This design was run with modified .lib files in place of the original ASAP7 PDK's. Gate delays, capacitances and power were changed (see the excerpt below), so these are not the results of the original ASAP7. The PDK's .lef, .gds and wire RC files are unchanged.

File: config.mk
export PLATFORM = asap7
export DESIGN_NAME = instr_sequencer
export DESIGN_NICKNAME = d
export VERILOG_FILES = /design/src/rtl/instr_sequencer.sv
export SDC_FILE = /design/constraint.sdc
export NUM_CORES = 1
export LEC_CHECK = 0
export ABC_AREA = 0
export BC_NLDM_LIB_FILES = /design/modified/asap7sc7p5t_AO_RVT_FF_nldm_211120.lib /design/modified/asap7sc7p5t_INVBUF_RVT_FF_nldm_220122.lib /design/modified/asap7sc7p5t_OA_RVT_FF_nldm_211120.lib /design/modified/asap7sc7p5t_SIMPLE_RVT_FF_nldm_211120.lib /design/modified/asap7sc7p5t_SEQ_RVT_FF_nldm_220123.lib
export BUFFER_PORTS_ARGS = -buffer_cell BUFx3_ASAP7_75t_R
export CAP_MARGIN = 20
export CELL_PAD_IN_SITES_DETAIL_PLACEMENT = 1
export CELL_PAD_IN_SITES_GLOBAL_PLACEMENT = 1
export CORE_MARGIN = 2
export CORE_UTILIZATION = 36
export CORNER = BC
export DETAILED_ROUTE_END_ITERATION = 12
export PLACE_DENSITY = 0.82
export SLEW_MARGIN = 20
export SYNTH_ARGS = -nofsm -noshare
export SYNTH_HDL_FRONTEND = slang
export SYNTH_SLANG_ARGS = --single-unit
File: constraint.sdc
# times in ps, capacitances in fF
create_clock -name clk -period 185 [get_ports clk]
set_input_delay 27.75 -clock clk [delete_from_list [all_inputs] [get_ports clk]]
set_output_delay 27.75 -clock clk [all_outputs]
set_load 1 [all_outputs]
File: src/rtl/instr_sequencer.sv
// Fetch/execute controller for tinycpu: fetches an instruction byte, decodes it and
// drives every datapath strobe and mux select. Optional single-step gating: TINYCPU_SSTEP_EN.
module instr_sequencer (
    input  logic       clk,
    input  logic       rst,
    input  logic [7:0] mem_rdata,
    input  logic       mem_ack,
    input  logic [7:0] rA,
    input  logic       step,
    output logic       mem_req,
    output logic       mem_we,
    output logic       addr_ctrl,
    output logic [2:0] mux_ctrl_rA,
    output logic       mux_ctrl_rB,
    output logic [1:0] mux_ctrl_rM,
    output logic       ld_rA,
    output logic       ld_rB,
    output logic       ld_rM,
    output logic       ld_rP,
    output logic       inc_rP,
    output logic [7:0] rA_ldi,
    output logic [3:0] alu_op,
    output logic       halted,
    output logic       illegal
);

    typedef enum logic [2:0] {
        S_FETCH     = 3'd0,
        S_EXEC      = 3'd1,
        S_MEM       = 3'd2,
        S_HALT      = 3'd3,
        S_STEP_WAIT = 3'd4
    } state_t;

    localparam logic [3:0] OP_LDI  = 4'h1;
    localparam logic [3:0] OP_ALU  = 4'h2;
    localparam logic [3:0] OP_SWAB = 4'h3;
    localparam logic [3:0] OP_SWMB = 4'h4;
    localparam logic [3:0] OP_CPPA = 4'h5;
    localparam logic [3:0] OP_CPPM = 4'h6;
    localparam logic [3:0] OP_LD   = 4'h7;
    localparam logic [3:0] OP_ST   = 4'h8;
    localparam logic [3:0] OP_JMP  = 4'h9;
    localparam logic [3:0] OP_JZ   = 4'hA;
    localparam logic [3:0] OP_HALT = 4'hF;

    localparam logic [2:0] RA_SRC_LDI = 3'd0;
    localparam logic [2:0] RA_SRC_ALU = 3'd1;
    localparam logic [2:0] RA_SRC_RB  = 3'd2;
    localparam logic [2:0] RA_SRC_RP  = 3'd3;
    localparam logic [2:0] RA_SRC_DQ  = 3'd4;
    localparam logic       RB_SRC_RA  = 1'b0;
    localparam logic       RB_SRC_RM  = 1'b1;
    localparam logic [1:0] RM_SRC_RB  = 2'd1;
    localparam logic [1:0] RM_SRC_RP  = 2'd2;

    // With single-step enabled, every completed instruction parks in STEP_WAIT.
`ifdef TINYCPU_SSTEP_EN
    localparam state_t RESET_STATE = S_STEP_WAIT;
    localparam state_t DONE_STATE  = S_STEP_WAIT;
`else
    localparam state_t RESET_STATE = S_FETCH;
    localparam state_t DONE_STATE  = S_FETCH;
    logic step_unused;
    assign step_unused = step;
`endif

    state_t     state_q, state_d;
    logic [7:0] ir_q, ir_d;
    logic       illegal_q, illegal_d;
    logic [3:0] op;

    assign op     = ir_q[7:4];
    assign rA_ldi = {4'h0, ir_q[3:0]};
    assign alu_op = ir_q[3:0];
    assign illegal = illegal_q;
    assign halted  = (state_q == S_HALT);

    always_ff @(posedge clk) begin
        if (rst) begin
            state_q   <= RESET_STATE;
            ir_q      <= 8'h00;
            illegal_q <= 1'b0;
        end else begin
            state_q   <= state_d;
            ir_q      <= ir_d;
            illegal_q <= illegal_d;
        end
    end

    always_comb begin
        state_d   = state_q;
        ir_d      = ir_q;
        illegal_d = illegal_q;
        case (state_q)
            S_FETCH: begin
                if (mem_ack) begin
                    ir_d    = mem_rdata;
                    state_d = S_EXEC;
                end
            end
            S_EXEC: begin
                case (op)
                    OP_LD, OP_ST: state_d = S_MEM;
                    OP_HALT:      state_d = S_HALT;
                    4'hB, 4'hC, 4'hD, 4'hE: begin
                        illegal_d = 1'b1;
                        state_d   = DONE_STATE;
                    end
                    default:      state_d = DONE_STATE;
                endcase
            end
            S_MEM: begin
                if (mem_ack) begin
                    state_d = DONE_STATE;
                end
            end
            S_HALT: state_d = S_HALT;
`ifdef TINYCPU_SSTEP_EN
            S_STEP_WAIT: begin
                if (step) begin
                    state_d = S_FETCH;
                end
            end
`endif
            default: state_d = RESET_STATE;
        endcase
    end

    // Strobes are combinational from state; rst overrides everything so an
    // in-flight transfer (including an ST write) is dropped immediately.
    always_comb begin
        mem_req     = 1'b0;
        mem_we      = 1'b0;
        addr_ctrl   = 1'b0;
        mux_ctrl_rA = RA_SRC_LDI;
        mux_ctrl_rB = RB_SRC_RA;
        mux_ctrl_rM = 2'd0;
        ld_rA       = 1'b0;
        ld_rB       = 1'b0;
        ld_rM       = 1'b0;
        ld_rP       = 1'b0;
        inc_rP      = 1'b0;
        if (!rst) begin
            case (state_q)
                S_FETCH: begin
                    mem_req = 1'b1;
                    inc_rP  = mem_ack;
                end
                S_EXEC: begin
                    case (op)
                        OP_LDI: begin
                            ld_rA       = 1'b1;
                            mux_ctrl_rA = RA_SRC_LDI;
                        end
                        OP_ALU: begin
                            ld_rA       = 1'b1;
                            mux_ctrl_rA = RA_SRC_ALU;
                        end
                        OP_SWAB: begin
                            ld_rA       = 1'b1;
                            ld_rB       = 1'b1;
                            mux_ctrl_rA = RA_SRC_RB;
                            mux_ctrl_rB = RB_SRC_RA;
                        end
                        OP_SWMB: begin
                            ld_rM       = 1'b1;
                            ld_rB       = 1'b1;
                            mux_ctrl_rM = RM_SRC_RB;
                            mux_ctrl_rB = RB_SRC_RM;
                        end
                        OP_CPPA: begin
                            ld_rA       = 1'b1;
                            mux_ctrl_rA = RA_SRC_RP;
                        end
                        OP_CPPM: begin
                            ld_rM       = 1'b1;
                            mux_ctrl_rM = RM_SRC_RP;
                        end
                        OP_JMP:  ld_rP = 1'b1;
                        OP_JZ:   ld_rP = (rA == 8'h00);
                        default: ;
                    endcase
                end
                S_MEM: begin
                    mem_req   = 1'b1;
                    addr_ctrl = 1'b1;
                    mem_we    = (op == OP_ST);
                    if (mem_ack && op == OP_LD) begin
                        ld_rA       = 1'b1;
                        mux_ctrl_rA = RA_SRC_DQ;
                    end
                end
                default: ;
            endcase
        end
    end

endmodule
File: asap7_excerpts/config.mk
# From asap7/config.mk (excerpt)
# The design's config.mk overrides what is set with ?=.
export DONT_USE_CELLS          = *x1p*_ASAP7* *xp*_ASAP7*
export DONT_USE_CELLS          += SDF* ICG*
export IO_PLACER_H             ?= M4
export IO_PLACER_V             ?= M5
export PLACE_DENSITY ?= 0.60
export MIN_ROUTING_LAYER       ?= M2
export MIN_CLK_ROUTING_LAYER   ?= M4
export MAX_ROUTING_LAYER       ?= M7
File: asap7_excerpts/tech.lef
# From asap7/lef/asap7_tech_1x_201209.lef (excerpt)
LAYER M1
  TYPE ROUTING ;
  DIRECTION VERTICAL ;
  PITCH 0.036 ;
  WIDTH 0.018 ;
END M1
LAYER M2
  TYPE ROUTING ;
  DIRECTION HORIZONTAL ;
  WIDTH 0.018 ;
  PITCH 0.045 0.036 ;
END M2
LAYER M3
  TYPE ROUTING ;
  DIRECTION VERTICAL ;
  PITCH 0.036 ;
  WIDTH 0.018 ;
END M3
LAYER M4
  TYPE ROUTING ;
  DIRECTION HORIZONTAL ;
  PITCH 0.048 ;
  WIDTH 0.024 ;
END M4
LAYER M5
  TYPE ROUTING ;
  DIRECTION VERTICAL ;
  PITCH 0.048 ;
  WIDTH 0.024 ;
END M5
LAYER M6
  TYPE ROUTING ;
  DIRECTION HORIZONTAL ;
  PITCH 0.064 ;
  WIDTH 0.032 ;
END M6
LAYER M7
  TYPE ROUTING ;
  DIRECTION VERTICAL ;
  PITCH 0.064 ;
  WIDTH 0.032 ;
  TYPE ROUTING ;
  DIRECTION VERTICAL ;
END M7
# From asap7/lef/asap7sc7p5t_28_R_1x_220121a.lef (excerpt)
SITE asap7sc7p5t
  CLASS CORE ;
  SIZE 0.054 BY 0.270 ;
END asap7sc7p5t
File: asap7_excerpts/setRC.tcl
# From asap7/setRC.tcl (excerpt)
# kohm/um and fF/um, for estimates until the routed wires are extracted.
set_layer_rc -layer M2 -resistance 4.62311E-02 -capacitance 1.84542E-01
set_layer_rc -layer M3 -resistance 3.63251E-02 -capacitance 1.53955E-01
set_layer_rc -layer M4 -resistance 2.03083E-02 -capacitance 1.89434E-01
set_layer_rc -layer M5 -resistance 1.93005E-02 -capacitance 1.71593E-01
set_layer_rc -layer M6 -resistance 1.18619E-02 -capacitance 1.76146E-01
set_layer_rc -layer M7 -resistance 1.25311E-02 -capacitance 1.47030E-01
set_wire_rc -signal -resistance 3.23151E-02 -capacitance 1.73323E-01
set_wire_rc -clock -resistance 5.13971E-02 -capacitance 1.44549E-01
File: asap7_excerpts/modified/cells.lib
/* Modified .lib (not the original ASAP7 values) */
/* An excerpt, not the whole library; the values are the modified ones that the flow read. It holds,
   for a selection of cell families, the type with the most total area after synthesis (run 1). It
   also covers part of the worst setup path after synthesis (run 1). Some of that path's arcs have
   their delay table, with only the index points near the path's slews and loads. The other tables
   are samples, cut to their first index points. All files have the units and conditions of the
   first. Everything else is left out. */
/* /design/modified/asap7sc7p5t_AO_RVT_FF_nldm_211120.lib (modified) */
library (asap7sc7p5t_AO_RVT_FF_nldm_211120) {
  delay_model : table_lookup;
  capacitive_load_unit (1,ff);
  leakage_power_unit : "1pW";
  time_unit : "1ps";
  voltage_unit : "1V";
  nom_voltage : 0.77;
  lu_table_template (delay_template_7x7_x1) {
    variable_1 : input_net_transition;
    variable_2 : total_output_net_capacitance;
  }
  cell (AOI21x1_ASAP7_75t_R) {
    area : 0.11664;
    leakage_power () {
      value : 50.8993;
    }
    pin (Y) {
      direction : output;
      function : "(!A1 * !B) + (!A2 * !B)";
      timing () {
        related_pin : "A2";
        timing_sense : negative_unate;
        timing_type : combinational;
        cell_rise (delay_template_7x7_x1) {
          index_1 ("5, 10, 20");
          index_2 ("0.72, 1.44, 2.88");
          values ( \
            "6.81835, 8.49415, 11.8252", \
            "7.89791, 9.59652, 12.9247", \
            "9.52605, 11.4886, 15.0866" \
          );
        }
      }
    }
    pin (A1) {
      direction : input;
      capacitance : 0.967036;
      rise_capacitance : 0.954158;
      fall_capacitance : 0.967036;
    }
    pin (A2) {
      direction : input;
      capacitance : 0.850021;
      rise_capacitance : 0.849295;
      fall_capacitance : 0.850021;
    }
    pin (B) {
      direction : input;
      capacitance : 0.968464;
      rise_capacitance : 0.968464;
      fall_capacitance : 0.966521;
    }
  }
}
/* /design/modified/asap7sc7p5t_INVBUF_RVT_FF_nldm_220122.lib (modified) */
library (asap7sc7p5t_INVBUF_RVT_FF_nldm_211120) {
  lu_table_template (delay_template_7x7_x1) {
    variable_1 : input_net_transition;
    variable_2 : total_output_net_capacitance;
  }
  power_lut_template (power_template_7x7_x1) {
    variable_1 : input_transition_time;
    variable_2 : total_output_net_capacitance;
  }
  cell (BUFx2_ASAP7_75t_R) {
    area : 0.0729;
    leakage_power () {
      value : 104.374;
    }
    pin (Y) {
      direction : output;
      function : "A";
      internal_power () {
        related_pin : "A";
        rise_power (power_template_7x7_x1) {
          index_1 ("5, 10");
          index_2 ("1.44, 2.88");
          values ( \
            "0.153209, 0.160201", \
            "0.148623, 0.154711" \
          );
        }
      }
    }
    pin (A) {
      direction : input;
      capacitance : 0.473174;
      rise_capacitance : 0.473174;
      fall_capacitance : 0.472899;
    }
  }
  cell (BUFx6f_ASAP7_75t_R) {
    area : 0.1458;
    pin (Y) {
      direction : output;
      function : "A";
      timing () {
        related_pin : "A";
        timing_sense : positive_unate;
        timing_type : combinational;
        cell_fall (delay_template_7x7_x1) {
          index_1 ("10, 20, 40");
          index_2 ("2.88, 5.76");
          values ( \
            "7.21715, 8.09141", \
            "8.87792, 9.76574", \
            "11.2615, 12.1986" \
          );
        }
      }
    }
    pin (A) {
      direction : input;
      capacitance : 1.09319;
      rise_capacitance : 1.09319;
      fall_capacitance : 1.09029;
    }
  }
  cell (INVx1_ASAP7_75t_R) {
    area : 0.04374;
    leakage_power () {
      value : 36.8563;
    }
    pin (Y) {
      direction : output;
      function : "!A";
      timing () {
        related_pin : "A";
        timing_sense : negative_unate;
        timing_type : combinational;
        cell_rise (delay_template_7x7_x1) {
          index_1 ("5, 10");
          index_2 ("0.72, 1.44, 2.88");
          values ( \
            "4.83918, 6.67921, 10.2823", \
            "6.21629, 8.24607, 11.8329" \
          );
        }
      }
    }
    pin (A) {
      direction : input;
      capacitance : 0.581159;
      rise_capacitance : 0.581126;
      fall_capacitance : 0.581159;
    }
  }
}
/* /design/modified/asap7sc7p5t_OA_RVT_FF_nldm_211120.lib (modified) */
library (asap7sc7p5t_OA_RVT_FF_nldm_211120) {
  lu_table_template (delay_template_7x7_x1) {
    variable_1 : input_net_transition;
    variable_2 : total_output_net_capacitance;
  }
  power_lut_template (power_template_7x7_x1) {
    variable_1 : input_transition_time;
    variable_2 : total_output_net_capacitance;
  }
  cell (OA211x2_ASAP7_75t_R) {
    area : 0.11664;
    leakage_power () {
      value : 76.909;
    }
    pin (Y) {
      direction : output;
      function : "(A1 * B * C) + (A2 * B * C)";
      timing () {
        related_pin : "A1";
        timing_sense : positive_unate;
        timing_type : combinational;
        cell_rise (delay_template_7x7_x1) {
          index_1 ("5, 10, 20");
          index_2 ("1.44, 2.88");
          values ( \
            "10.2603, 11.7891", \
            "11.0127, 12.4908", \
            "12.4614, 13.9754" \
          );
        }
      }
      internal_power () {
        related_pin : "C";
        when : "(!A1 * A2 * B)";
        rise_power (power_template_7x7_x1) {
          index_1 ("5, 10");
          index_2 ("1.44, 2.88");
          values ( \
            "0.191078, 0.196073", \
            "0.189306, 0.194132" \
          );
        }
      }
    }
    pin (A1) {
      direction : input;
      capacitance : 0.422109;
      rise_capacitance : 0.418578;
      fall_capacitance : 0.422109;
    }
    pin (A2) {
      direction : input;
      capacitance : 0.444927;
      rise_capacitance : 0.444652;
      fall_capacitance : 0.444927;
    }
    pin (B) {
      direction : input;
      capacitance : 0.340873;
      rise_capacitance : 0.340873;
      fall_capacitance : 0.335627;
    }
    pin (C) {
      direction : input;
      capacitance : 0.348864;
      rise_capacitance : 0.348864;
      fall_capacitance : 0.342531;
    }
  }
}
/* /design/modified/asap7sc7p5t_SIMPLE_RVT_FF_nldm_211120.lib (modified) */
library (asap7sc7p5t_SIMPLE_RVT_FF_nldm_250407) {
  lu_table_template (delay_template_7x7) {
    variable_1 : input_net_transition;
    variable_2 : total_output_net_capacitance;
  }
  cell (AND3x1_ASAP7_75t_R) {
    area : 0.08748;
    cell_leakage_power : 51.5858;
    leakage_power () {
      value : 51.5858;
    }
    pin (Y) {
      direction : output;
      function : "(A * B * C)";
      timing () {
        related_pin : "A";
        timing_sense : positive_unate;
        timing_type : combinational;
        cell_rise (delay_template_7x7) {
          index_1 ("5, 10, 20");
          index_2 ("0.72, 1.44");
          values ( \
            "8.65858, 10.0658", \
            "9.34886, 10.7483", \
            "10.7172, 12.1239" \
          );
        }
      }
    }
    pin (A) {
      direction : input;
      capacitance : 0.614123;
      rise_capacitance : 0.613277;
      fall_capacitance : 0.614123;
    }
    pin (B) {
      direction : input;
      capacitance : 0.5757;
      rise_capacitance : 0.5757;
      fall_capacitance : 0.565199;
    }
    pin (C) {
      direction : input;
      capacitance : 0.606692;
      rise_capacitance : 0.606692;
      fall_capacitance : 0.595469;
    }
  }
  cell (NAND2x1_ASAP7_75t_R) {
    area : 0.08748;
    cell_leakage_power : 53.3066;
    leakage_power () {
      value : 53.3066;
    }
    pin (Y) {
      direction : output;
      function : "(!A) + (!B)";
      timing () {
        related_pin : "A";
        timing_sense : negative_unate;
        timing_type : combinational;
        cell_rise (delay_template_7x7) {
          index_1 ("5, 10, 20");
          index_2 ("0.72, 1.44");
          values ( \
            "5.11826, 6.43975", \
            "6.20003, 7.52941", \
            "8.11424, 9.69599" \
          );
        }
      }
    }
    pin (A) {
      direction : input;
      capacitance : 1.04661;
      rise_capacitance : 1.04661;
      fall_capacitance : 1.01395;
    }
    pin (B) {
      direction : input;
      capacitance : 1.04813;
      rise_capacitance : 1.04657;
      fall_capacitance : 1.04813;
    }
  }
  cell (NOR3x2_ASAP7_75t_R) {
    area : 0.2916;
    cell_leakage_power : 69.8208;
    leakage_power () {
      value : 69.8208;
    }
    pin (Y) {
      direction : output;
      function : "(!A * !B * !C)";
      timing () {
        related_pin : "A";
        timing_sense : negative_unate;
        timing_type : combinational;
        cell_rise (delay_template_7x7) {
          index_1 ("5, 10");
          index_2 ("1.44, 2.88, 5.76");
          values ( \
            "5.0075, 6.52165, 9.41295", \
            "6.00901, 7.53009, 10.4347" \
          );
        }
      }
    }
    pin (A) {
      direction : input;
      capacitance : 2.26237;
      rise_capacitance : 2.26237;
      fall_capacitance : 2.25416;
    }
    pin (B) {
      direction : input;
      capacitance : 2.21164;
      rise_capacitance : 2.13431;
      fall_capacitance : 2.21164;
    }
    pin (C) {
      direction : input;
      capacitance : 2.05287;
      rise_capacitance : 1.96944;
      fall_capacitance : 2.05287;
    }
  }
  cell (OR4x1_ASAP7_75t_R) {
    area : 0.10206;
    pin (Y) {
      direction : output;
      function : "(A) + (B) + (C) + (D)";
      timing () {
        related_pin : "A";
        timing_sense : positive_unate;
        timing_type : combinational;
        cell_fall (delay_template_7x7) {
          index_1 ("5, 10, 20");
          index_2 ("0.72, 1.44");
          values ( \
            "16.9258, 19.1683", \
            "17.7443, 19.9898", \
            "19.854, 22.0885" \
          );
        }
      }
    }
    pin (A) {
      direction : input;
      capacitance : 0.709484;
      rise_capacitance : 0.709484;
      fall_capacitance : 0.70781;
    }
    pin (B) {
      direction : input;
      capacitance : 0.662737;
      rise_capacitance : 0.650316;
      fall_capacitance : 0.662737;
    }
    pin (C) {
      direction : input;
      capacitance : 0.661321;
      rise_capacitance : 0.647639;
      fall_capacitance : 0.661321;
    }
    pin (D) {
      direction : input;
      capacitance : 0.680878;
      rise_capacitance : 0.666004;
      fall_capacitance : 0.680878;
    }
  }
  cell (OR5x1_ASAP7_75t_R) {
    area : 0.11664;
    cell_leakage_power : 42.3513;
    leakage_power () {
      value : 42.3513;
    }
    pin (Y) {
      direction : output;
      function : "(A) + (B) + (C) + (D) + (E)";
      timing () {
        related_pin : "E";
        timing_sense : positive_unate;
        timing_type : combinational;
        cell_fall (delay_template_7x7) {
          index_1 ("5, 10");
          index_2 ("0.72, 1.44, 2.88");
          values ( \
            "24.5765, 27.0531, 31.0713", \
            "25.2282, 27.6987, 31.7254" \
          );
        }
      }
    }
    pin (A) {
      direction : input;
      capacitance : 0.612727;
      rise_capacitance : 0.612727;
      fall_capacitance : 0.610671;
    }
    pin (B) {
      direction : input;
      capacitance : 0.564276;
      rise_capacitance : 0.551971;
      fall_capacitance : 0.564276;
    }
    pin (C) {
      direction : input;
      capacitance : 0.562112;
      rise_capacitance : 0.549209;
      fall_capacitance : 0.562112;
    }
    pin (D) {
      direction : input;
      capacitance : 0.56255;
      rise_capacitance : 0.548645;
      fall_capacitance : 0.56255;
    }
    pin (E) {
      direction : input;
      capacitance : 0.606581;
      rise_capacitance : 0.59179;
      fall_capacitance : 0.606581;
    }
  }
  cell (TIELOx1_ASAP7_75t_R) {
    area : 0.04374;
    cell_leakage_power : 0.857512;
    leakage_power () {
      value : 0.857512;
    }
    pin (L) {
      direction : output;
      function : "0";
    }
  }
  cell (XOR2x2_ASAP7_75t_R) {
    area : 0.16038;
    cell_leakage_power : 134.062;
    leakage_power () {
      value : 134.062;
    }
    pin (Y) {
      direction : output;
      function : "(A * !B) + (!A * B)";
      timing () {
        related_pin : "A";
        timing_sense : non_unate;
        timing_type : combinational;
        cell_rise (delay_template_7x7) {
          index_1 ("5, 10, 20");
          index_2 ("1.44, 2.88, 5.76");
          values ( \
            "20.185, 22.444, 26.2896", \
            "21.4671, 23.7298, 27.5746", \
            "23.697, 25.9616, 29.8088" \
          );
        }
      }
    }
    pin (A) {
      direction : input;
      capacitance : 0.975909;
      rise_capacitance : 0.900345;
      fall_capacitance : 0.975909;
    }
    pin (B) {
      direction : input;
      capacitance : 1.06011;
      rise_capacitance : 1.06011;
      fall_capacitance : 1.0537;
    }
  }
}
/* /design/modified/asap7sc7p5t_SEQ_RVT_FF_nldm_220123.lib (modified) */
library (asap7sc7p5t_SEQ_RVT_FF_nldm_220123) {
  lu_table_template (delay_template_7x7) {
    variable_1 : input_net_transition;
    variable_2 : total_output_net_capacitance;
  }
  power_lut_template (passive_power_template_7x1) {
    variable_1 : input_transition_time;
  }
  cell (DFFHQNx1_ASAP7_75t_R) {
    area : 0.2916;
    leakage_power () {
      value : 132.614;
    }
    pin (QN) {
      direction : output;
      function : "IQN";
      timing () {
        related_pin : "CLK";
        timing_sense : non_unate;
        timing_type : rising_edge;
        cell_fall (delay_template_7x7) {
          index_1 ("5, 10, 20");
          index_2 ("0.72, 1.44, 2.88");
          values ( \
            "25.7768, 28.6312, 33.2524", \
            "26.9968, 29.8537, 34.476", \
            "29.1688, 32.0265, 36.6439" \
          );
        }
      }
    }
    pin (CLK) {
      direction : input;
      capacitance : 0.401948;
      rise_capacitance : 0.398436;
      fall_capacitance : 0.401948;
      internal_power () {
        when : "(!D * !QN)";
        fall_power (passive_power_template_7x1) {
          index_1 ("5, 10, 20");
          values ( \
            "0.569352, 0.564756, 0.560666" \
          );
        }
      }
    }
    pin (D) {
      direction : input;
      capacitance : 0.478439;
      rise_capacitance : 0.478439;
      fall_capacitance : 0.476827;
    }
    ff (IQN,IQNN) {
      clocked_on : "CLK";
      next_state : "!D";
    }
  }
}
The following results are with the modified .lib, not the original.
; ---- Word-level counts from Yosys, hierarchy flattened
; Index checks and enable logic that the tools add are counted.
[classes]
addsub = 0
n_mul = 0
div_mod_pow = 0
magnitude_cmp = 0
n_eq_ne = 20
shift = 0
muxes = 35
bitwise_logic = 0
n_reduce_logical = 12
[ops]
columns = cell, n
row1 = $eq A4 B4 Y1 const B, 8
row2 = $mux W1, 22
row3 = $eq A4 B3 Y1 const B, 4
row4 = $mux W3, 4
row5 = $pmux W3 S4, 1
row6 = $eq A4 B2 Y1 const B, 2
row7 = $logic_not A8 Y1, 1
row8 = $pmux W2 S2, 2
row9 = $reduce_or A2 Y1, 4
row10 = $reduce_or A4 Y1, 2
row11 = $eq A3 B2 Y1 const B, 2
row12 = $pmux W2 S3, 1
row13 = $pmux W3 S2, 1
row14 = $reduce_and A2 Y1, 3
row15 = $eq A4 B1 Y1 const B, 1
row16 = $mux W2, 2
row17 = $ne A2 B2 Y1 const B, 2
row18 = $pmux W1 S2, 2
row19 = $eq A3 B1 Y1 const B, 1
row20 = $logic_not A3 Y1, 1
row21 = $logic_and A1 B1 Y1, 1
[totals]
regBits = 12
latch_bits = 0
ram_bits = 0
romBits = 0
input_bits = 20
output_inout_bits = 28
wordCells = 70
memories = 0

; ---- Logic depth before layout (Yosys ltp)
; Gate-level depths: netlist (run 1).
[logic_depth]
ltp_word = 5
ltp_mapped = 8
mapped_depth_nobuf = 4

; ---- Least setup slack after synthesis (run 1)
; OpenSTA, ideal clock, no wires.
[synth_path]
path_kind = register -> output
from = reg ir_q[7]
to = out ld_rP
arrival_time_ps = 84.4
t_required_ps = 157.2
path_slack_ps = 72.9
stages_incl_launch_ff = 5
path_buffers = 1
path_cell_list = DFFHQNx1 -> BUFx6f -> OR4x1 -> OR5x1 -> AOI21x1
[synth_via]
elab_chain_len = 4
[synth_lines]
columns = element, line
row1 = "start, declared", 69  ; logic [7:0] ir_q, ir_d;
row2 = "start signal, assigned", 86  ; ir_q <= ir_d;
row3 = $eq A4 B4 Y1, 151  ; case (op)
row4 = $pmux W1 S2 (*), 151
row5 = $mux W1 (*), 145  ; case (state_q)
row6 = $mux W1 (*), 144  ; if (!rst) begin
row7 = "end, declared", 19  ; output logic ld_rP,
; Every way passes the cells marked *; elsewhere a longest branch is shown, timed or not.

; ---- Worst setup path in the final report (run 1)
[layout_path]
from = reg ir_q[5]
to = out ld_rP
; Same word-level chain as after synthesis.

; ---- Use of the excerpt's cells after synthesis (run 1)
[synth_cells_by_type]
columns = lib_cell, n, total_area_um2
row1 = DFFHQNx1, 11, 3.208
row2 = BUFx2, 15, 1.094
row3 = OA211x2, 8, 0.933
row4 = NAND2x1, 10, 0.875
row5 = AND3x1, 7, 0.612
row6 = BUFx6f, 4, 0.583
row7 = INVx1, 10, 0.437
row8 = AOI21x1, 3, 0.350
row9 = NOR3x2, 1, 0.292
row10 = OR5x1, 2, 0.233
row11 = OR4x1, 2, 0.204
row12 = XOR2x2, 1, 0.160
row13 = TIELOx1, 1, 0.044
row14 = types not in the excerpt (13), 34, 3.164
row15 = all cells, 109, 12.189

; ---- Cell delays on the worst setup path before layout (run 1)
; OpenSTA, ideal clock, no wires.
[synth_path_start]
path_kind = register -> output
launch_clk_at_ps = 0.0
[synth_arcs]
columns = lib_cell, arc, edges, input_transition_ps, fanout, load_cap_fF, cell_delay_ps, t_out_ps
row1 = DFFHQNx1, CLK -> QN, rise -> fall, 0.0, 1, 1.09, 26.0, 26.0
row2 = BUFx6f, A -> Y, fall -> fall, 12.1, 7, 4.81, 8.2, 34.2
row3 = OR4x1, A -> Y, fall -> fall, 4.1, 1, 0.61, 16.4, 50.6
row4 = OR5x1, E -> Y, fall -> fall, 7.3, 1, 0.85, 25.3, 75.9
row5 = AOI21x1, A2 -> Y, fall -> rise, 9.4, 1, 1.00, 8.4, 84.4
[synth_path_end]
arrival_time_ps = 84.4
t_required_ps = 157.2
path_slack_ps = 72.9

The following results are with the modified .lib, not the original.
==> results.sh, run 1 <==
export IMPL_post_cts_resized=0
export IMPL_fin_crit_ps=154
export IMPL_postRouteAntennaNets=0
export IMPL_postCtsHoldBufs=0
export IMPL_pwr_share_seq_pct=46.9
export IMPL_htreeDepth=1
export IMPL_clockBufferDepth=2
export IMPL_drc=0
export IMPL_ys_seq_area_share_pct=26.3
export IMPL_grt_pass1_vias=986
export IMPL_worst_pin_slew_ps=77.2
export IMPL_cts_sinks=11
export IMPL_setup_worst_path_start_class="flip-flop"
export IMPL_synthTopCellsByArea="DFFHQNx1, BUFx2, OA211x2"
export IMPL_grt_max_degree=18
export IMPL_synth_area_um2=12.2
export IMPL_max_freq_mhz=6500
export IMPL_ir_worst_vdd_v=0.00463
export IMPL_overflow=0
export IMPL_p_leak_uw=0.00911
export IMPL_drt_pass1_iter_count=2
export IMPL_viasPerCell=5.49
export IMPL_critPathMaxFanout=9
export IMPL_ys_types=26
export IMPL_synth_main_ff_cell="DFFHQNx1"
export IMPL_p_total_uw=185
export IMPL_async_flop_share_pct=0
export IMPL_grt_pass1_wl_um=496
export IMPL_p_int_uw=125
export IMPL_fp_dieArea_um2=96.4
export IMPL_drv_cap=0
export IMPL_synth_common_cells="BUFx2, DFFHQNx1, BUFx3, INVx1, NAND2x1"
export IMPL_dp_hpwl_um=260
export IMPL_clk_pin_slew_worst_paths_ps=7
export IMPL_synthCells=109
export IMPL_ys_ff_latch=11
export IMPL_maxSlewViolCount=0
export IMPL_core_rowCount=20
export IMPL_final_cells=170
export IMPL_io_buffers=42
export IMPL_drive_gt1_share_pct=56.9
export IMPL_critPathCaptureType="output pin"
export IMPL_antennaDiodeCount=0
export IMPL_synth_top_area_cell="DFFHQNx1"
export IMPL_synth_warnings=1
export IMPL_area_delta_synth_final_pct=23.0
export IMPL_skew_ps=0.733
export IMPL_worstPathRequired_ps=157
export IMPL_initial_utilization_pct=39.4
export IMPL_cts_made_buffers=3
export IMPL_drtIter0Drc=17
export IMPL_grt_total_usage_pct=3.95
export IMPL_num_vias=934
export IMPL_p_sw_uw=60.0
export IMPL_nNetsFinal=151
export IMPL_die_w_um=9.82
export IMPL_postCtsSetupBuffers=0
export IMPL_dpl_cell_count=166
export IMPL_clock_root_buffer="BUFx2"
export IMPL_hp_class="input pin to flip-flop"
export IMPL_boundaryPins=48
export IMPL_setup_tns_ps=0
export IMPL_cp_arrival_ps=126
export IMPL_clkLatencyLatePin_ps=15
export IMPL_synth_top_area_share_pct=26.3
export IMPL_hold_viol_final=0
export IMPL_sw_frac_of_total_pct=32.4
export IMPL_power_share_combinational_pct=29.2
export IMPL_relSlewSlack_pct=75.9
export IMPL_period_share_pct=83.1
export IMPL_r2r_slack_ps=56
export IMPL_cts_tree="done"
export IMPL_power_density_mw_per_mm2=12300
export IMPL_setup_viol_count_final=0
export IMPL_outcome="finished, final reports clean"
export IMPL_grt_setup_unrepaired="no"
export IMPL_place_congestion=0.494
export IMPL_avgRoutedWirePerCell_um=1.76
export IMPL_synth_most_common_cell="BUFx2"
export IMPL_drt_wl_total_um=299
export IMPL_synth_area_per_cell_um2=0.112
export IMPL_p_clk_share_pct=23.9
export IMPL_path_class="flip-flop to output pin"
export IMPL_die_y_um=9.82
export IMPL_coreArea_um2=30.9
-- power groups by stage --
| stage | clock network (µW) | logic (µW) | registers [µW] |
|---|---|---|---|
| floorplan | 0 | 56.4 | 81.0 |
| global placement | 0 | 53.6 | 88.0 |
| detailed placement | 0 | 54.7 | 88.1 |
| CTS | 45.1 | 55.0 | 86.9 |
| global route | 48.2 | 58.1 | 87.5 |
| finish | 44.2 | 54.1 | 86.8 |
-- through the flow --
stage                     utilization, %  area (µm²)  hold WS (ps)  setup WS, ps
after floorplan                        -        12.3          23.7          72.9
after global placement              47.5        14.7          27.5          48.5
after detailed placement            47.5        14.7          27.6          46.8
after CTS                           48.5        15.0          15.1          30.3
after global routing                48.5        15.0          15.0          25.3
final                               48.5        15.0          15.2          31.2
-- critical path: stages (launching register included) --
cell and delay, ps:
DFFHQNx1 48, INVx3 16, NAND2x1 7, OR5x1 25, AOI21x1 8, BUFx3 7
-- metal layers --
layer / up-vias / GRT usage, % / wire length, µm
M1: 378 / - / -
M2: 456 / 7.08 / 99
M3: 64 / 7.80 / 141
M4: 36 / 2.48 / 28
M5: 0 / 2.01 / 30
M6: 0 / 0 / 0
M7: - / 0 / 0
-- cell families after synthesis --
| family | after synthesis | synth area share (%) |
|---|---|---|
| compound gates | 20 | 18.1 |
| xor+xnor | 1 | 1.32 |
| buf+inv | 42 | 26.2 |
| flops | 11 | 26.3 |
| other cells | 1 | 0.359 |
| simple gates | 34 | 27.8 |
-- placed cells by master, fill, tap and decap left out, types with 3 or more instances in the layout --
cell / count
OA211x2: 8
DFFHQNx1: 11
TIELOx1: 4
INVx1: 10
BUFx2: 4
NAND2x1: 10
AND2x2: 4
AND3x1: 7
BUFx3: 43
AOI21x1: 3
OA21x2: 6
-- path summary, 6_finish.rpt --
check        startpoint  endpoint  depth (start not counted)
min reg2reg     illegal   illegal                          1
max reg2reg  state_q[0]   ir_q[4]                          4
min                 rst   illegal                          2
max             ir_q[5]     ld_rP                          5
-- final cells by class --
class / instances / area (µm²)
tap: 40 / 1.17
fill: 244 / 15.9
timing repair buffer: 43 / 3.76
inverter: 13 / 0.642
multi-input combinational: 55 / 5.74
clock buffer: 4 / 0.292
sequential: 11 / 3.21
tie: 4 / 0.175
-- state kept, by name, indices dropped and copies added (netlist names) --
register  flops
state_q       2
ir_q          8
illegal       1
No activity file was read; power rests on OpenSTA's default activity.
==> inputs of run 2 (changes only) <==
CORE_UTILIZATION = 30   (was 36)
PLACE_DENSITY = 0.73   (was 0.82)
clock period = 140 ps   (was 185 ps; I/O delays follow)
The following results are with the modified .lib, not the original.
==> run 2 against run 1 <==
Count of clock-buffer cells in the layout unchanged. Clock skew up 0.083 ps. Largest power group unchanged. Setup slack worse by 23 ps. First-iteration DRC count up 59%. Power up 36%. Routed wire length up 3.3%. Sequential share of layout area down 0.95 points. Critical path type unchanged. Cell area up 4.7%. Cell count up 7.1%. Via count up 3.1%. Flip-flop and latch count unchanged. Core utilization down 8.5 points. Largest cell class unchanged.
==> results.sh, run 2 (same netlist as run 1, synthesis figures left out) <==
export IMPL_antennaDiodeCount=0
export IMPL_drt_pass1_iter_count=2
export IMPL_r2r_slack_ps=36
export IMPL_min_path_cells=2
export IMPL_grt_pass1_vias=974
export IMPL_relSlewSlack_pct=90.2
export IMPL_fp_dieArea_um2=108
export IMPL_regToRegEndpoint="ir_q[1]"
export IMPL_p_leak_uw=0.00977
export IMPL_hp_class="input pin to flip-flop"
export IMPL_drc=0
export IMPL_overflow=0
export IMPL_clockBufferDepth=2
export IMPL_holdWs_ps=8.80
export IMPL_setup_viol_count_final=0
export IMPL_avgRoutedWirePerCell_um=1.70
export IMPL_critical_path_endpoint="ld_rP"
export IMPL_cts_sinks=11
export IMPL_grt_max_degree=18
export IMPL_use_m3_pct=7.04
export IMPL_drive_gt1_share_pct=58.8
export IMPL_cts_tree="done"
export IMPL_critPathMaxFanout=6
export IMPL_m4_usage_pct=2.29
export IMPL_gr_usage_m2_pct=5.81
export IMPL_initial_utilization_pct=31.1
export IMPL_grt_setup_unrepaired="no"
export IMPL_drt_wl_total_um=309
export IMPL_final_cell_mix="BUFx3, DFFHQNx1, INVx1, NAND2x1, OA211x2"
export IMPL_hold_viol_final=0
export IMPL_cts_made_buffers=3
export IMPL_critPathCaptureType="output pin"
export IMPL_cp_startpoint="ir_q[6]"
export IMPL_max_freq_mhz=7580
export IMPL_cp_arrival_ps=111
export IMPL_clkLatencyLatePin_ps=15
export IMPL_drtIter0Drc=27
export IMPL_place_congestion=0.480
export IMPL_io_buffers=42
export IMPL_num_vias=963
export IMPL_clk_pin_slew_worst_paths_ps=8
export IMPL_p_total_uw=251
export IMPL_grt_busiest_layer="M3"
export IMPL_final_cells=182
export IMPL_path_class="flip-flop to output pin"
export IMPL_power_density_mw_per_mm2=16000
export IMPL_worstPathRequired_ps=119
export IMPL_core_rowCount=23
export IMPL_finalInstanceArea_um2=15.7
export IMPL_boundaryPins=48
export IMPL_dp_hpwl_um=271
export IMPL_postRouteAntennaNets=0
export IMPL_grt_total_usage_pct=3.60
export IMPL_reg2reg_from="state_q[1]"
export IMPL_ir_worst_vdd_v=0.00343
export IMPL_post_cts_resized=0
export IMPL_maxSlewViolCount=0
export IMPL_worst_r2r_path_depth=5
export IMPL_die_w_um=10.4
export IMPL_setup_worst_path_start_class="flip-flop"
export IMPL_largest_register_ffs=8
export IMPL_drv_cap=0
export IMPL_worstHoldStart="rst"
export IMPL_grt_pass1_wl_um=494
export IMPL_postCtsSetupBuffers=0
export IMPL_setup_tns_ps=0
export IMPL_final_common_cell="BUFx3"
export IMPL_period_share_pct=94.2
export IMPL_clock_root_buffer="BUFx2"
export IMPL_top_register="ir_q"
export IMPL_viasPerCell=5.29
export IMPL_area_delta_synth_final_pct=28.7
export IMPL_coreArea_um2=39.2
export IMPL_skew_ps=0.816
export IMPL_dpl_cell_count=178
export IMPL_nNetsFinal=157
export IMPL_placed_cell_area_um2=15.4
export IMPL_outcome="finished, final reports clean"
export IMPL_postCtsHoldBufs=0
export IMPL_fin_crit_ps=132
export IMPL_fillerInstances=278
export IMPL_htreeDepth=1
export IMPL_worst_pin_slew_ps=31.5
export IMPL_die_y_um=10.4
## run 2: cell types whose count changed in the layout (fill, tap and decap cells not counted)
cell | previous run | this run
BUFx3 | 43 | 49
## run 2: worst min path at each step
stage / to
floorplan: illegal
CTS: state_q[0]
finish: state_q[0]
global placement: illegal
global route: illegal
detailed placement: state_q[0]
## run 2: metrics by stage
stage	worst slack, ps	utilization, %
global route	3.69	40.0
global placement	26.2	39.2
detailed placement	25.1	39.2
CTS	7.94	40.0
finish	8.11	40.0
floorplan	32.8	-
## run 2: layer usage
layer	vias up	wire (µm)
M1	390	-
M2	463	93
M3	72	145
M4	38	29
M5	0	39
M6	0	0
M7	-	0
## run 2: layout make-up
class	count	area, µm²	area share (%)
sequential	11	3.21	20.4
tap	46	1.34	8.55
multi-input combinational	55	5.74	36.6
inverter	13	0.642	4.09
timing repair buffer	49	4.29	27.3
clock buffer	4	0.292	1.86
tie	4	0.175	1.12
## run 2: worst max-delay path: stages, from the launching register on
cell and delay [ps]:
DFFHQNx1 40, INVx1 16, OR4x2 26, AOI21x1 7
BUFx3 7
## run 2: power by group
part	switching [µW]	total [µW]	internal, µW
combinational	41.2	82.4	41.2
sequential	6.97	109	102
clock	34.0	60.0	26.0
total	82.2	251	169
==> inputs of run 3 (changes only) <==
--- a/config.mk
+++ b/config.mk
@@ -16,5 +16,5 @@
 export CORNER = BC
 export DETAILED_ROUTE_END_ITERATION = 12
-export PLACE_DENSITY = 0.73
+export PLACE_DENSITY_LB_ADDON = 0.1
 export SLEW_MARGIN = 20
 export SYNTH_ARGS = -nofsm -noshare
==> constraint.sdc (replaced) <==
# times in ps, capacitances in fF
create_clock -name clk -period 140 [get_ports clk]
set_input_delay 28 -clock clk [delete_from_list [all_inputs] [get_ports clk]]
set_output_delay 28 -clock clk [all_outputs]
set_load 1 [all_outputs]
The following results are with the modified .lib, not the original.
==> run 3 against run 2 <==
Hold slack improved by 6.7 ps. First-iteration DRC count rose by 15%. Cell area rose by 1.2%.
==> results.sh, run 3 (same netlist as run 1, synthesis figures left out) <==
export IMPL_setup_viol_count_final=0
export IMPL_p_total_uw=251
export IMPL_period_share_pct=97.1
export IMPL_drt_wl_total_um=302
export IMPL_max_freq_mhz=7360
export IMPL_hp_class="input pin to flip-flop"
export IMPL_seqCellArea_um2=3.22
export IMPL_largest_register_ffs=8
export IMPL_initial_utilization_pct=31.1
export IMPL_drt_pass1_iter_count=2
export IMPL_grt_pass1_vias=974
export IMPL_viasPerCell=5.17
export IMPL_pwr_share_seq_pct=43.3
export IMPL_p_leak_uw=0.0100
export IMPL_grt_total_usage_pct=3.45
export IMPL_cts_tree="done"
export IMPL_maxSlewViolCount=0
export IMPL_area_delta_synth_final_pct=30.3
export IMPL_num_vias=951
export IMPL_fp_dieArea_um2=108
export IMPL_drive_gt1_share_pct=60.1
export IMPL_p_int_uw=171
export IMPL_top_register="ir_q"
export IMPL_dp_hpwl_um=263
export IMPL_critPathCaptureType="output pin"
export IMPL_setup_worst_path_start_class="flip-flop"
export IMPL_htreeDepth=1
export IMPL_outcome="finished, final reports clean"
export IMPL_final_common_cell="BUFx3"
export IMPL_dpl_cell_count=178
export IMPL_path_class="flip-flop to output pin"
export IMPL_sw_frac_of_total_pct=32.0
export IMPL_place_congestion=0.479
export IMPL_p_clk_share_pct=23.1
export IMPL_grt_max_degree=17
export IMPL_worst_r2r_path_depth=5
export IMPL_clock_root_buffer="BUFx2"
export IMPL_overflow=0
export IMPL_skew_ps=0.743
export IMPL_final_cell_mix="BUFx3, INVx1, NAND2x1, DFFHQNx1, OA211x2"
export IMPL_avgRoutedWirePerCell_um=1.64
export IMPL_boundaryPins=48
export IMPL_nNetsFinal=159
export IMPL_core_rowCount=23
export IMPL_min_path_cells=2
export IMPL_placed_cell_area_um2=15.4
export IMPL_setup_tns_ps=0
export IMPL_cp_arrival_ps=108
export IMPL_drc=0
export IMPL_die_w_um=10.4
export IMPL_worstPathRequired_ps=112
export IMPL_coreArea_um2=39.2
export IMPL_worst_pin_slew_ps=26.7
export IMPL_finalInstanceArea_um2=15.9
export IMPL_io_buffers=42
export IMPL_final_core_util_pct=40.5
export IMPL_relSlewSlack_pct=91.7
export IMPL_postRouteAntennaNets=0
export IMPL_fin_crit_ps=136
export IMPL_power_density_mw_per_mm2=15800
export IMPL_final_cells=184
export IMPL_cts_sinks=11
export IMPL_antennaDiodeCount=0
export IMPL_ir_worst_vdd_v=0.00268
export IMPL_grt_pass1_wl_um=470
export IMPL_clk_pin_slew_worst_paths_ps=7
export IMPL_postCtsHoldBufs=0
export IMPL_drtIter0Drc=31
export IMPL_clockBufferDepth=2
export IMPL_cts_made_buffers=3
export IMPL_fillerInstances=276
export IMPL_die_y_um=10.4
export IMPL_hold_viol_final=0
export IMPL_clkLatencyLatePin_ps=15
export IMPL_critPathMaxFanout=5
export IMPL_drv_cap=0
export IMPL_multi_input_area_um2=5.74
export IMPL_power_share_combinational_pct=33.5
export IMPL_grt_setup_unrepaired="no"
export IMPL_p_sw_uw=80.3
-- run 3: metal layers --
layer	up-vias	wire length (µm)	track usage (%)
M1	394	-	-
M2	474	104	6.12
M3	52	138	6.42
M4	31	30	2.51
M5	0	28	1.97
M6	0	0	0
M7	-	0	0
-- run 3: repair_timing --
item / 4_1_cts / 5_1_grt
hold endpoints to repair: 0 / 0
endpoints found under the setup margin: 1 / 1
setup buffers: 0 / 2
gates resized for setup: 1 / 0
-- run 3: cell type report --
type                       count  share of cell area, %
multi-input combinational     55                   36.2
timing repair buffer          51                   28.1
sequential                    11                   20.3
tap                           46                   8.45
inverter                      13                   4.04
clock buffer                   4                   1.84
tie                            4                   1.10
-- run 3: metrics by stage --
step | worst slack, ps | hold slack [ps]
finish | 4.09 | 15.5
global route | 0.349 | 14.6
CTS | 1.93 | 15.0
detailed placement | 14.7 | 28.0
global placement | 15.8 | 27.5
floorplan | 27.6 | 24.0
-- run 3: worst max-delay path, cell delays in order, from the launching register on --
cell and delay, ps:
DFFHQNx1 36, INVx2 13, AND3x1 13, AND4x2 14, AO21x2 10, BUFx3 6
-- run 3: power by group through the flow --
stage	Sequential [µW]	Combinational, µW	Clock (µW)
final	109	84.1	58.0
after global routing	109	89.5	63.4
after CTS	109	83.2	60.3
after detailed placement	111	82.9	0
after global placement	110	82.4	0
after floorplan	107	74.6	0
-- run 3: worst paths after layout --
path                                  from       to  slack, ps
worst min-delay path                   rst  illegal         15
worst max-delay path            state_q[1]    ld_rA          4
worst max register to register  state_q[1]  ir_q[5]         34
worst min register to register     illegal  illegal         28
